$ cat src/rtl/uart_frame_tx.sv
// -----------------------------------------------------------------------------
// uart_frame_tx
// Serialises one frame per accepted start: HEADER bytes (MS first), the payload
// words (MS word first, each word MS byte first), then an optional checksum
// byte (sum of payload bytes mod 256). Every byte goes out as a start bit,
// 8 data bits LSB first, and STOP_BITS stop bits. Each bit lasts
// CLKS_PER_BIT clocks, and there is no idle gap between bytes of a frame.
//
// Ports
//   clk          system clock, rising edge
//   reset        synchronous, active-high; aborts a frame in progress
//   payload_i    frame payload, copied to a shadow register on accepted start
//   start_i      frame request
//   ready_o      1 = idle, a start is accepted this cycle
//   busy_o       1 = frame in progress (inverse of ready_o)
//   done_o       one-cycle pulse in the first idle cycle after the last stop bit
//   txd_o        serial line, idle high, driven from a register
//   dbg_state_o  current FSM state (0 IDLE, 1 START, 2 DATA, 3 STOP)
//
// Handshake: start_i/ready_o behave as valid/ready. A transfer happens on a
// rising edge where both are 1. payload_i is sampled only at that edge.
// start_i while ready_o=0 is dropped, not queued.
// -----------------------------------------------------------------------------
module uart_frame_tx #(
   parameter int                  CLKS_PER_BIT = 434,
   parameter int                  HEADER_W     = 16,
   parameter logic [HEADER_W-1:0] HEADER       = 16'hAA55,
   parameter int                  WORD_W       = 16,
   parameter int                  N_WORDS      = 3,
   parameter int                  CHECKSUM_EN  = 1,
   parameter int                  STOP_BITS    = 1
) (
   input  logic                      clk,
   input  logic                      reset,
   input  logic [N_WORDS*WORD_W-1:0] payload_i,
   input  logic                      start_i,
   output logic                      ready_o,
   output logic                      busy_o,
   output logic                      done_o,
   output logic                      txd_o,
   output logic [1:0]                dbg_state_o
);

   localparam int PAY_W     = N_WORDS * WORD_W;
   localparam int FRAME_W   = HEADER_W + PAY_W;
   localparam int HDR_BYTES = HEADER_W / 8;
   localparam int NBYTES    = HDR_BYTES + PAY_W / 8 + CHECKSUM_EN;
   localparam int IDX_W     = $clog2(NBYTES + 1);
   localparam int BAUD_W    = $clog2(CLKS_PER_BIT);

   typedef enum logic [1:0] {
      S_IDLE  = 2'd0,
      S_START = 2'd1,
      S_DATA  = 2'd2,
      S_STOP  = 2'd3
   } state_t;

   state_t             r_state, w_state_nxt;
   logic [BAUD_W-1:0]  r_baud, w_baud_nxt;
   logic [2:0]         r_bit, w_bit_nxt;      // data bit, or stop bit in STOP
   logic [IDX_W-1:0]   r_idx, w_idx_nxt;
   logic [FRAME_W-1:0] r_shift, w_shift_nxt;  // header+payload, current byte on top
   logic [7:0]         r_chk, w_chk_nxt;
   logic               r_txd, w_txd_nxt;
   logic               r_done, w_done_nxt;

   logic               w_bit_end;
   logic               w_last_byte;
   logic               w_is_chk;
   logic               w_is_pay;
   logic [7:0]         w_cur_byte;

   always_comb begin
      w_bit_end   = (r_baud == BAUD_W'(CLKS_PER_BIT - 1));
      w_last_byte = (r_idx == IDX_W'(NBYTES - 1));
      w_is_chk    = (CHECKSUM_EN != 0) && w_last_byte;
      w_is_pay    = !w_is_chk && (r_idx >= IDX_W'(HDR_BYTES));
      w_cur_byte  = w_is_chk ? r_chk : r_shift[FRAME_W-1 -: 8];

      w_state_nxt = r_state;
      w_baud_nxt  = r_baud;
      w_bit_nxt   = r_bit;
      w_idx_nxt   = r_idx;
      w_shift_nxt = r_shift;
      w_chk_nxt   = r_chk;
      w_done_nxt  = 1'b0;

      case (r_state)
         S_IDLE: begin
            if (start_i) begin
               w_state_nxt = S_START;
               w_baud_nxt  = '0;
               w_bit_nxt   = '0;
               w_idx_nxt   = '0;
               w_shift_nxt = {HEADER, payload_i};
               w_chk_nxt   = '0;
            end
         end
         S_START: begin
            if (w_bit_end) begin
               w_state_nxt = S_DATA;
               w_baud_nxt  = '0;
               w_bit_nxt   = '0;
            end else begin
               w_baud_nxt = r_baud + BAUD_W'(1);
            end
         end
         S_DATA: begin
            if (w_bit_end) begin
               w_baud_nxt = '0;
               if (r_bit == 3'd7) begin
                  w_state_nxt = S_STOP;
                  w_bit_nxt   = '0;
               end else begin
                  w_bit_nxt = r_bit + 3'd1;
               end
            end else begin
               w_baud_nxt = r_baud + BAUD_W'(1);
            end
         end
         S_STOP: begin
            if (w_bit_end) begin
               w_baud_nxt = '0;
               if (r_bit == 3'(STOP_BITS - 1)) begin
                  w_bit_nxt = '0;
                  // Payload bytes join the checksum once fully sent, so the
                  // sum is complete before the checksum byte goes out.
                  if (w_is_pay) w_chk_nxt = r_chk + w_cur_byte;
                  if (w_last_byte) begin
                     w_state_nxt = S_IDLE;
                     w_done_nxt  = 1'b1;
                  end else begin
                     w_state_nxt = S_START;
                     w_idx_nxt   = r_idx + IDX_W'(1);
                     w_shift_nxt = {r_shift[FRAME_W-9:0], 8'h00};
                  end
               end else begin
                  w_bit_nxt = r_bit + 3'd1;
               end
            end else begin
               w_baud_nxt = r_baud + BAUD_W'(1);
            end
         end
         default: w_state_nxt = S_IDLE;
      endcase

      // Line level is derived from the next state so the registered txd_o
      // changes on the same edge as the FSM.
      case (w_state_nxt)
         S_START: w_txd_nxt = 1'b0;
         S_DATA:  w_txd_nxt = w_cur_byte[w_bit_nxt];
         default: w_txd_nxt = 1'b1;
      endcase
   end

   always_ff @(posedge clk) begin
      if (reset) begin
         r_state <= S_IDLE;
         r_baud  <= '0;
         r_bit   <= '0;
         r_idx   <= '0;
         r_shift <= '0;
         r_chk   <= '0;
         r_txd   <= 1'b1;
         r_done  <= 1'b0;
      end else begin
         r_state <= w_state_nxt;
         r_baud  <= w_baud_nxt;
         r_bit   <= w_bit_nxt;
         r_idx   <= w_idx_nxt;
         r_shift <= w_shift_nxt;
         r_chk   <= w_chk_nxt;
         r_txd   <= w_txd_nxt;
         r_done  <= w_done_nxt;
      end
   end

   assign ready_o     = (r_state == S_IDLE);
   assign busy_o      = ~ready_o;
   assign done_o      = r_done;
   assign txd_o       = r_txd;
   assign dbg_state_o = r_state;

endmodule
$ cat config.mk
export PLATFORM = asap7
export DESIGN_NAME = uart_frame_tx
export DESIGN_NICKNAME = d
export VERILOG_FILES = /design/src/rtl/uart_frame_tx.sv
export SDC_FILE = /design/constraint.sdc
export NUM_CORES = 1
export LEC_CHECK = 0
export BUFFER_PORTS_ARGS = -buffer_cell BUFx2_ASAP7_75t_R
export CAP_MARGIN = 25
export CORE_MARGIN = 1
export CORE_UTILIZATION = 39
export CORNER = BC
export CTS_BUF_LIST = BUFx16f_ASAP7_75t_R
export CTS_CLUSTER_SIZE = 30
export DETAILED_ROUTE_END_ITERATION = 12
export HOLD_SLACK_MARGIN = 12.0
export PLACE_DENSITY = 0.58
export SLEW_MARGIN = 20
export SYNTH_ARGS = -nofsm -noshare
export SYNTH_HDL_FRONTEND = slang
export SYNTH_SLANG_ARGS = --single-unit
$ cat constraint.sdc
# times in ps, capacitances in fF
create_clock -name clk -period 580 [get_ports clk]
set_input_delay 0 -clock clk [delete_from_list [all_inputs] [get_ports clk]]
set_output_delay 0 -clock clk [all_outputs]
set_load 0.5 [all_outputs]
==> impl_results.md, run 1 <==
- Fin cells: 838
- DR iter-0 viols: 159
- Syn_nets: 654
- Remaining routing DRC violations: 0
- WS Path Type: reg2reg
- Number of diodes: 0
- H-tree depth: 3
- Clock power frac: 0.458
- Crit start category: flop
- Crit path largest cell delay: 63 ps
- Post-CTS Setup Inserts: 0
- Unrepaired setup endpoints after global routing: no
- Max-slew violations: 0
- Clock insertion delay at the later pin of the skew report: 39 ps
- Clk buf depth: 2
- Final Hold Fails: 0
- Vert. Die Dim: 16.1 microns
- Post_cts resized: 0
- Post-synth ARST share: 0
- Core region area: 193 sq um
- Antenna Nets Post-Route: 0
- Detailed placement HPWL: 1040 microns
- Sw Ratio: 0.249
- IR drop worst, VDD: 2150 uV
- PwrDens: 6770 nW/um^2
- Cell leakage power: 56.1 nW
- CTS root buffer: BUFx16f
- Post-Synthesis Cells: 602
- Synth Cell Area: 77.6 sq um
- # Max-Cap Violations: 0
- TritonRoute pass-1 iters: 4
- Area delta synth->final: 19.7%
- F_max: 2640 MHz
- Largest net degree at the start of global routing: 75
- Pwr Total: 0.629 mW
- Yosys Warn Count: 1
- Critical Path Most Common Cell: AO21x1
- Dpl ws: 202 ps
- Fill cells: 934
- Wire per inst: 1.92 microns
- Die Width: 16.1 microns
- Synth top area cells: DFFHQNx1, OA211x2, AOI211x1, OR3x1, NOR2x1
- Row count: 51
- Worst path arrival time: 413 ps
- M4 WL: 95 microns
- Setup crit end kind: flop
- Post-route clock period utilization: 0.652
- Grt ovf: 0
- Fraction of layout cells with a size suffix above 1: 0.433
- Synth top cells by count: DFFHQNx1, OR3x1, NOR2x1
- Final setup vio count: 0
- Slew @ Worst Pin: 208 ps
- Die ar.: 259 sq um
- Starting Density: 0.401
- Status: completed
- Vias: 5898
- Combinational Power Share: 0.126
- Detailed Route WL: 1610 microns
- Routability cong.: 0.541
- Power dissipated by switching net loads: 0.157 mW
- Crit-path cells: INVx3 > OR3x1 > AO21x1 > AO32x1 > FAx1 > INVx1 > MAJx2 > AO21x1 > AND2x2 > AND4x1 > OR3x1 > AO21x1 > AO32x1
- CTS buffer count: 9
- Post-placement cell count: 714
- Sequential area share after synthesis: 0.346
- Register-to-register setup slack: 202 ps
- Global-route wire length before repair: 2650 microns
- CTS Sinks: 92
- CTS tree: done
- I/O Buffers: 56
- Synth area leader: DFFHQNx1
- Share of the synthesized area in the top cell type: 0.346
- Vias in the first global route: 5665
- Final Skew: 4.31 ps
- Total I/O pin count: 57
- Final setup margin: 202 ps
- Mean Syn Cell Area: 0.129 sq um
- Minimum hold slack: 14.3 ps
- Final TNS setup: 0 ps
- CP required: 615 ps
- Crit path max-delay cell type: OR3x1
- WL M2: 658 microns
- Predominant post-synthesis flop cell: DFFHQNx1
- Final nets: 783
- Fin crit period: 378 ps
- Reg power frac: 0.416
- WL M3: 811 microns
- Slew headroom: 0.350
- Count of state elements after synthesis: 92
- Internal power: 0.472 mW
- CP max FO: 21
- Via density: 7.04
- GRT Overall Usage: 0.0763
- HP Class: in2reg
- Count leader, synth: DFFHQNx1
- Clock Pin Slew Worst Setup and Hold Paths: 11 ps
- Post-synthesis cell type count: 45
[logic make-up (layout without fill, tap and decap cells)]
logic type | Yosys count | count (layout) | synth area share
fa+ha+maj | 2 | 2 | 0.00432
simple gates | 236 | 236 | 0.277
xor+xnor | 5 | 5 | 0.0103
compound gates | 176 | 176 | 0.284
buf+inv | 91 | 225 | 0.0787
flops | 92 | 92 | 0.346
[layer usage]
metal,share of wire,up-vias,GRT usage
M1,-,2401,-
M2,0.41,3219,0.171
M3,0.50,240,0.158
M4,0.059,38,0.0180
M5,0.026,0,0.0229
M6,0,0,0
M7,0,-,0
[sequential cells by signal (all words and copies together), names as in the netlist]
register,cells
dbg_state_o,2
r_chk,8
r_baud,9
done_o,1
txd_o,1
r_shift,64
r_bit,3
r_idx,4
[layout make-up]
cell class | count | area (sq um) | area share
flip-flops and latches | 92 | 26.8 | 0.289
inverters | 41 | 1.88 | 0.0203
clock buffers | 11 | 3.53 | 0.0380
clock inverters | 5 | 0.685 | 0.00738
well taps | 102 | 2.97 | 0.0320
multi-input cells | 419 | 44.7 | 0.481
repair buffers | 168 | 12.3 | 0.133
[critical path: cells and delay by family (launching register included)]
| kind | cells | cell delay (ps) |
|---|---|---|
| flops | 1 | 62 |
| fa+ha+maj | 2 | 54 |
| buf+inv | 2 | 30 |
| simple gates | 4 | 116 |
| compound gates | 5 | 108 |
[what timing repair did]
item                                    4_1_cts  5_1_grt
hold endpoints to repair                     56        0
hold buffers                                108        0
endpoints found under the setup margin        0        0
[cells in the final DEF (no fill, tap or decap), types with 2 or more instances in the layout]
cell,instances
AOI21x1,11
OR2x2,8
OA21x2,29
AND2x2,24
OA31x2,2
AND4x1,5
OA211x2,50
NOR2x1,51
OR4x1,7
AND3x1,24
BUFx16f,11
XNOR2x2,2
XOR2x2,3
NOR3x1,2
AND5x1,2
AO21x1,24
AO32x1,13
BUFx3,4
AO31x2,3
INVx2,3
INVx1,38
DFFHQNx1,92
OA22x2,2
OR5x1,2
OR3x2,2
OAI21x1,5
BUFx2,164
AND4x2,2
AOI211x1,29
AO221x1,4
OR3x1,55
OAI22x1,2
NAND2x1,49
[final timing paths]
| path | from | end | cells after the start |
|---|---|---|---|
| worst max-delay path | r_idx[0]$_SDFFE_PP0P_ | r_chk[6]$_SDFFE_PP0P_ | 13 |
| worst min-delay path | payload_i[26] | r_shift[26]$_SDFFE_PP0P_ | 6 |
| worst max register to register | r_idx[0]$_SDFFE_PP0P_ | r_chk[6]$_SDFFE_PP0P_ | 13 |
| worst min register to register | r_shift[16]$_SDFFE_PP0P_ | r_shift[16]$_SDFFE_PP0P_ | 1 |
[metrics by stage]
step                       util  cell area (sq um)
after floorplan               -               77.6
after global placement    0.418               80.8
after detailed placement  0.418               80.8
after CTS                 0.480               92.9
after global routing      0.480               92.9
final                     0.480               92.9
[power by group through the flow]
stage / Clock (mW) / Sequential [mW] / Combinational [mW]
detailed placement: 0 / 0.268 / 0.0628
global placement: 0 / 0.268 / 0.0623
floorplan: 0 / 0.265 / 0.0548
global route: 0.297 / 0.262 / 0.0832
CTS: 0.291 / 0.262 / 0.0792
finish: 0.288 / 0.262 / 0.0794
Power figures use the tool's default switching activity.
==> inputs of run 2 (changes only) <==
--- a/config.mk
+++ b/config.mk
@@ -5,6 +5,7 @@
 export SDC_FILE = /design/constraint.sdc
 export NUM_CORES = 1
 export LEC_CHECK = 0
+export ABC_AREA = 1
 export BUFFER_PORTS_ARGS = -buffer_cell BUFx2_ASAP7_75t_R
 export CAP_MARGIN = 25
 export CORE_MARGIN = 1
@@ -14,7 +15,7 @@
 export CTS_CLUSTER_SIZE = 30
 export DETAILED_ROUTE_END_ITERATION = 12
 export HOLD_SLACK_MARGIN = 12.0
-export PLACE_DENSITY = 0.58
+export PLACE_DENSITY = 0.6
 export SLEW_MARGIN = 20
 export SYNTH_ARGS = -nofsm -noshare
 export SYNTH_HDL_FRONTEND = slang
==> constraint.sdc (replaced) <==
# times in ps, capacitances in fF
create_clock -name clk -period 320 [get_ports clk]
set_input_delay 0 -clock clk [delete_from_list [all_inputs] [get_ports clk]]
set_output_delay 0 -clock clk [all_outputs]
set_load 0.5 [all_outputs]
==> run 2 against run 1 <==
Against the previous run:
- register-to-register slack lost 170 ps
- first-iteration DRC count is 11% lower
- global-route usage decreased by 0.19 points
- maximum frequency is 32% higher
- critical path depth rose by 1
==> impl_results.md, run 2 <==
- TritonRoute pass-1 iters: 4 (unchanged)
- M3 GRT Util: 0.153 (was 0.158)
- Remaining routing DRC violations: 0 (unchanged)
- CTS root buffer: BUFx16f (unchanged)
- Worst path arrival time: 313 ps (was 413 ps)
- IR drop worst, VDD: 4660 uV (was 2150 uV)
- Predominant post-synthesis flop cell: DFFHQNx1 (unchanged)
- Post_cts resized: 0 (unchanged)
- CP max FO: 11 (was 21)
- R2R Path End: r_chk[6]$_SDFFE_PP0P_ (unchanged)
- Detailed placement HPWL: 1040 microns (about the same)
- Area after DPL: 81.9 sq um (was 80.8 sq um)
- Area delta synth->final: 26.6% (was 19.7%)
- Wire per inst: 1.64 microns (was 1.92 microns)
- Vert. Die Dim: 16.0 microns (was 16.1 microns)
- Max reg flops: 64 (unchanged)
- Core region area: 193 sq um (about the same)
- M4 WL: 91 microns (was 95 microns)
- Largest net degree at the start of global routing: 55 (was 75)
- Synth Cell Area: 76.7 sq um (was 77.6 sq um)
- Slew headroom: 0.430 (was 0.350)
- Post-Synthesis Cells: 624 (was 602)
- GRT Overall Usage: 0.0745 (was 0.0763)
- CP required: 347 ps (was 615 ps)
- Yosys Warn Count: 1 (unchanged)
- Post-placement cell count: 758 (was 714)
- WS Path Type: reg2reg (unchanged)
- H-tree depth: 3 (unchanged)
- F_max: 3490 MHz (was 2640 MHz)
- Number of diodes: 0 (unchanged)
- Footprint of the multi-input gates: 42.5 sq um (was 44.7 sq um)
- HP Class: in2reg (unchanged)
- DR iter-0 viols: 142 (was 159)
- Count leader, synth: DFFHQNx1 (unchanged)
- Antenna Nets Post-Route: 0 (unchanged)
- Slew @ Worst Pin: 182 ps (was 208 ps)
- Count of state elements after synthesis: 92 (unchanged)
- Starting Density: 0.398 (was 0.401)
- Largest reg by FF count: r_shift (unchanged)
- Dpl ws: 34.1 ps (was 202 ps)
- I/O Buffers: 56 (unchanged)
- Post-synthesis cell type count: 40 (was 45)
- Minimum hold slack: 12.6 ps (was 14.3 ps)
- Clk buf depth: 2 (unchanged)
- Final nets: 877 (was 783)
- M4 usage in global routing: 0.0225 (was 0.0180)
- Routability cong.: 0.563 (was 0.541)
- Sequential area share after synthesis: 0.350 (was 0.346)
- CTS Sinks: 92 (unchanged)
- Hold path startpoint: reset (was payload_i[26])
- Fin area: 97.1 sq um (was 92.9 sq um)
- Pwr Total: 1.16 mW (was 0.629 mW)
- Clock Pin Slew Worst Setup and Hold Paths: 10 ps (was 11 ps)
- Fin cells: 931 (was 838)
- CTS buffer count: 9 (unchanged)
- Top Usage Layer GRT: M2 (unchanged)
- Final setup margin: 33.6 ps (was 202 ps)
- Die ar.: 257 sq um (was 259 sq um)
- CTS tree: done (unchanged)
- Vias in the first global route: 5732 (was 5665)
- Crit start category: flop (unchanged)
- Die Width: 16.0 microns (was 16.1 microns)
- Final setup vio count: 0 (unchanged)
- WL M3: 766 microns (was 811 microns)
- Status: completed (unchanged)
- Biggest regs: r_shift: 64 flops, r_baud: 9 flops, r_chk: 8 flops (unchanged)
- Hold Path Depth: 4 (was 6)
- Most frequent cells in the layout: BUFx2, DFFHQNx1, INVx1 (was BUFx2, DFFHQNx1, OR3x1)
- WL M2: 629 microns (was 658 microns)
- Fill cells: 973 (was 934)
- Fin crit period: 286 ps (was 378 ps)
- Register area: 26.8 sq um (unchanged)
- Synth top area cells: DFFHQNx1, NAND2x1, AOI21x1, NOR2x1, OA21x2 (was DFFHQNx1, OA211x2, AOI211x1, OR3x1, NOR2x1)
- Grt ovf: 0 (unchanged)
- M2 Resource Use GR: 0.164 (was 0.171)
- Post-route clock period utilization: 0.895 (was 0.652)
- Via density: 6.30 (was 7.04)
- Detailed Route WL: 1530 microns (was 1610 microns)
- Global-route wire length before repair: 2550 microns (was 2650 microns)
- Mean Syn Cell Area: 0.123 sq um (was 0.129 sq um)
- Fraction of layout cells with a size suffix above 1: 0.411 (was 0.433)
- Unrepaired setup endpoints after global routing: no (unchanged)
- Worst reg2reg path depth: 14 (was 13)
- Share of the synthesized area in the top cell type: 0.350 (was 0.346)
- Max-slew violations: 0 (unchanged)
- Post-synth ARST share: 0 (unchanged)
- Commonest non-fill, non-tap cell in the layout: BUFx2 (unchanged)
- Final Skew: 4.53 ps (was 4.31 ps)
- Cell leakage power: 61.3 nW (was 56.1 nW)
- Final Hold Fails: 0 (unchanged)
- Synth area leader: DFFHQNx1 (unchanged)
- Row count: 51 (unchanged)
- PwrDens: 11900 nW/um^2 (was 6770 nW/um^2)
- Vias: 5862 (was 5898)
- Min-Delay Endpoint: r_baud[3]$_SDFFE_PP0P_ (was r_shift[26]$_SDFFE_PP0P_)
- Worst r2r src: r_idx[3]$_SDFFE_PP0P_ (was r_idx[0]$_SDFFE_PP0P_)
- Final TNS setup: 0 ps (unchanged)
- Final design utilization: 0.504 (was 0.480)
- Post-CTS Setup Inserts: 0 (unchanged)
- # Max-Cap Violations: 0 (unchanged)
- Total I/O pin count: 57 (unchanged)
- Clock insertion delay at the later pin of the skew report: 39 ps (about the same)
- Setup crit end kind: flop (unchanged)
- Syn_nets: 676 (was 654)
- Register-to-register setup slack: 34 ps (was 202 ps)
- Synth top cells by count: DFFHQNx1, INVx1, NAND2x1 (was DFFHQNx1, OR3x1, NOR2x1)
-- run 2: changes by cell type in the layout (fill, tap and decap cells not counted), moves of 8 or more --
cell / before / now
AOI22x1: 1 / 20
OR3x1: 55 / 1
AOI211x1: 29 / 1
BUFx2: 164 / 214
NAND2x1: 49 / 83
OA211x2: 50 / 15
OA21x2: 29 / 38
AOI21x1: 11 / 47
INVx1: 38 / 89
AO32x1: 13 / 1
OAI21x1: 5 / 24
AO21x1: 24 / 41
AND3x1: 24 / 13
OR2x2: 8 / 0
-- run 2: kinds of logic (layout without fill, tap and decap cells) --
kind of cell,count (synthesis),count (layout),synth area share
AND/OR/NAND/NOR,193,193,0.237
XOR/XNOR,5,5,0.0105
flip-flops,92,92,0.350
buffers and inverters,129,334,0.0964
adder cells (fa/ha/maj),1,1,0.00266
AO/OA/AOI/OAI,204,204,0.304
-- run 2: routing by layer --
layer,up-vias,part of all wire
M2,3172,0.41
M5,0,0.026
M3,215,0.50
M4,38,0.060
M6,0,0
M1,2437,-
M7,-,0
-- run 2: layout make-up --
type,instances,share of cell area
Clock buffer,10,0.0330
Clock inverter,5,0.00436
Inverter,97,0.0454
Multi-Input combinational cell,403,0.438
Sequential cell,92,0.276
Tap cell,102,0.0306
Timing Repair Buffer,222,0.173
-- run 2: timing repair --
action,in CTS,in global routing
endpoints found under the hold margin,56,6
hold buffers,157,1
endpoints found under the setup margin,0,0
-- run 2: how the worst max path moves through the flow --
| stage | start | to | slack [ps] | depth (start not counted) |
|---|---|---|---|---|
| floorplan | r_idx[3]$_SDFFE_PP0P_ | r_chk[6]$_SDFFE_PP0P_ | 45 | 15 |
| global placement | r_idx[3]$_SDFFE_PP0P_ | r_chk[6]$_SDFFE_PP0P_ | 38 | 14 |
| detailed placement | r_idx[3]$_SDFFE_PP0P_ | r_chk[6]$_SDFFE_PP0P_ | 34 | 14 |
| CTS | r_idx[3]$_SDFFE_PP0P_ | r_chk[6]$_SDFFE_PP0P_ | 35 | 14 |
| global route | r_idx[2]$_SDFFE_PP0P_ | r_chk[6]$_SDFFE_PP0P_ | 20 | 14 |
| finish | r_idx[3]$_SDFFE_PP0P_ | r_chk[6]$_SDFFE_PP0P_ | 34 | 14 |
-- run 2: where the power goes --
part           leakage [nW]  switching (mW)  internal [mW]
combinational          42.7          0.0954         0.0976
sequential             15.0          0.0138          0.464
clock                  3.57           0.194          0.293
total                  61.3           0.303          0.854
-- run 2: worst max-delay path: stages, from the launching register on --
cell	delay [ps]
DFFHQNx1	43
INVx2	12
NAND2x1	20
NOR2x2	28
OAI21x1	19
NAND2x1	17
OAI21x1	17
INVx1	11
FAx1	17
INVx1	15
OAI21x1	12
AO21x1	17
AND2x2	15
OA21x2	15
OA21x2	15
==> inputs of run 3 (changes only) <==
--- a/config.mk
+++ b/config.mk
@@ -8,6 +8,7 @@
 export ABC_AREA = 1
 export BUFFER_PORTS_ARGS = -buffer_cell BUFx2_ASAP7_75t_R
 export CAP_MARGIN = 25
+export CORE_ASPECT_RATIO = 2
 export CORE_MARGIN = 1
 export CORE_UTILIZATION = 39
 export CORNER = BC
==> run 3 against run 2 <==
Against the previous run:
- final area grew 0.90%
- maximum frequency rose by 0.61%
- clock skew shrank 0.79 ps
- sequential cell count unchanged
- setup slack better by 1.7 ps
- sequential share of layout area fell by 0.25 points
==> impl_results.md, run 3 (synthesized netlist as in run 2, its figures left out) <==
- Max reg flops: 64 (unchanged)
- Fill cells: 1030 (was 973)
- Slew headroom: 0.505 (was 0.430)
- Status: completed (unchanged)
- Detailed placement HPWL: 1140 microns (was 1040 microns)
- Remaining routing DRC violations: 0 (unchanged)
- Post-route clock period utilization: 0.889 (was 0.895)
- IR drop worst, VDD: 4230 uV (was 4660 uV)
- # Max-Cap Violations: 0 (unchanged)
- CTS buffer count: 9 (unchanged)
- Die ar.: 260 sq um (was 257 sq um)
- Hold Path Depth: 6 (was 4)
- Vias in the first global route: 6064 (was 5732)
- Worst path arrival time: 318 ps (was 313 ps)
- Post-CTS Setup Inserts: 0 (unchanged)
- Final setup margin: 35.4 ps (was 33.6 ps)
- WL M3: 952 microns (was 766 microns)
- Crit start category: flop (unchanged)
- Commonest non-fill, non-tap cell in the layout: BUFx2 (unchanged)
- CTS Sinks: 92 (unchanged)
- Fin crit period: 285 ps (was 286 ps)
- H-tree depth: 3 (unchanged)
- PwrDens: 11500 nW/um^2 (was 11900 nW/um^2)
- GRT Overall Usage: 0.0780 (was 0.0745)
- Number of diodes: 0 (unchanged)
- Reg power frac: 0.424 (was 0.413)
- Row count: 73 (was 51)
- Clk buf depth: 2 (unchanged)
- Largest net degree at the start of global routing: 45 (was 55)
- Hold path startpoint: payload_i[22] (was reset)
- WS Path Type: reg2reg (unchanged)
- Final Skew: 3.73 ps (was 4.53 ps)
- Min-Delay Endpoint: r_shift[22]$_SDFFE_PP0P_ (was r_baud[3]$_SDFFE_PP0P_)
- Grt ovf: 0 (unchanged)
- I/O Buffers: 56 (unchanged)
- Starting Density: 0.394 (was 0.398)
- Minimum hold slack: 12.8 ps (was 12.6 ps)
- Fraction of layout cells with a size suffix above 1: 0.414 (was 0.411)
- F_max: 3510 MHz (was 3490 MHz)
- Wire per inst: 1.61 microns (was 1.64 microns)
- Final Hold Fails: 0 (unchanged)
- Via density: 5.94 (was 6.30)
- Final TNS setup: 0 ps (unchanged)
- Vert. Die Dim: 21.8 microns (was 16.0 microns)
- Register-to-register setup slack: 35 ps (was 34 ps)
- Max-slew violations: 0 (unchanged)
- Most frequent cells in the layout: BUFx2, DFFHQNx1, INVx1 (unchanged)
- Dpl ws: 35.6 ps (was 34.1 ps)
- R2R Path End: r_chk[6]$_SDFFE_PP0P_ (unchanged)
- Setup crit end kind: flop (unchanged)
- Global-route wire length before repair: 2620 microns (was 2550 microns)
- Slew @ Worst Pin: 158 ps (was 182 ps)
- Worst r2r src: r_idx[2]$_SDFFE_PP0P_ (was r_idx[3]$_SDFFE_PP0P_)
- Final nets: 878 (was 877)
- Vias: 5804 (was 5862)
- Final setup vio count: 0 (unchanged)
- Internal power: 0.827 mW (was 0.854 mW)
- Routability cong.: 0.554 (was 0.563)
- Clock insertion delay at the later pin of the skew report: 39 ps (about the same)
- Highest Signal Layer: M5 (unchanged)
- Largest reg by FF count: r_shift (unchanged)
- Worst reg2reg path depth: 14 (unchanged)
- Area delta synth->final: 27.7% (was 26.6%)
- Unrepaired setup endpoints after global routing: no (unchanged)
- Fin area: 97.9 sq um (was 97.1 sq um)
- Antenna Nets Post-Route: 0 (unchanged)
- Clock power frac: 0.404 (was 0.420)
- Cell leakage power: 60.7 nW (was 61.3 nW)
- Pwr Total: 1.13 mW (was 1.16 mW)
- Area after DPL: 83.1 sq um (was 81.9 sq um)
- HP Class: in2reg (unchanged)
- CTS root buffer: BUFx16f (unchanged)
- CTS tree: done (unchanged)
- Post-CTS Hold Buffers: 157 (unchanged)
- CP required: 353 ps (was 347 ps)
- Biggest regs: r_shift: 64 flops, r_baud: 9 flops, r_chk: 8 flops (unchanged)
- Combinational Power Share: 0.172 (was 0.167)
- Die Width: 11.9 microns (was 16.0 microns)
- Clock Pin Slew Worst Setup and Hold Paths: 11 ps (was 10 ps)
- Total I/O pin count: 57 (unchanged)
- Power dissipated by switching net loads: 0.298 mW (was 0.303 mW)
- Setup crit start: r_idx[2]$_SDFFE_PP0P_ (was r_idx[3]$_SDFFE_PP0P_)
- CP max FO: 6 (was 11)
- Core region area: 195 sq um (was 193 sq um)
- Post_cts resized: 0 (unchanged)
- Detailed Route WL: 1570 microns (was 1530 microns)
- DR iter-0 viols: 100 (was 142)
- WL M2: 503 microns (was 629 microns)
- TritonRoute pass-1 iters: 3 (was 4)
- M4 WL: 72 microns (was 91 microns)
- Sw Ratio: 0.265 (was 0.262)
## run 3: area by class of cell
| class | instances | area [sq um] | share of cell area |
|---|---|---|---|
| Inverter | 97 | 4.40 | 0.0450 |
| Timing Repair Buffer | 223 | 16.6 | 0.169 |
| Tap cell | 146 | 4.26 | 0.0435 |
| Multi-Input combinational cell | 403 | 42.5 | 0.434 |
| Clock buffer | 9 | 2.89 | 0.0295 |
| Sequential cell | 92 | 26.8 | 0.274 |
| Clock inverter | 7 | 0.525 | 0.00536 |
## run 3: worst max path at each step
stage / end / slack [ps] / cells after the start
after floorplan: r_chk[6]$_SDFFE_PP0P_ / 45 / 15
after global placement: r_chk[6]$_SDFFE_PP0P_ / 40 / 14
after detailed placement: r_chk[6]$_SDFFE_PP0P_ / 36 / 14
after CTS: r_chk[6]$_SDFFE_PP0P_ / 37 / 14
after global routing: r_chk[6]$_SDFFE_PP0P_ / 27 / 14
final: r_chk[6]$_SDFFE_PP0P_ / 35 / 14
## run 3: per-layer routing
layer / up-vias / global-route usage
M1: 2440 / -
M2: 3132 / 0.135
M3: 193 / 0.194
M4: 39 / 0.0147
M5: 0 / 0.0254
M6: 0 / 0
M7: - / 0
## run 3: worst max-delay path, stage by stage, from the launching register on
cell and delay, ps:
DFFHQNx1 46, NAND2x1 24, INVx1 15, NAND2x1 25, AOI21x1 22, NAND3x1 18, OAI21x1 12, INVx1 11
FAx1 14, INVx1 15, OAI21x1 7, AO21x1 20, AND2x2 16, OA21x2 16, OA21x2 16
## run 3: through the flow
stage               cells   util
floorplan             624      -
global placement      804  0.427
detailed placement    804  0.427
global route          977  0.503
CTS                   977  0.503
finish                977  0.503
## run 3: power by group through the flow
stage | Clock [mW] | Sequential [mW] | Combinational [mW]
2_1_floorplan | 0 | 0.487 | 0.126
3_3_place_gp | 0 | 0.489 | 0.151
3_5_place_dp | 0 | 0.489 | 0.151
4_1_cts | 0.458 | 0.478 | 0.193
5_1_grt | 0.470 | 0.478 | 0.203
6_report | 0.454 | 0.478 | 0.193
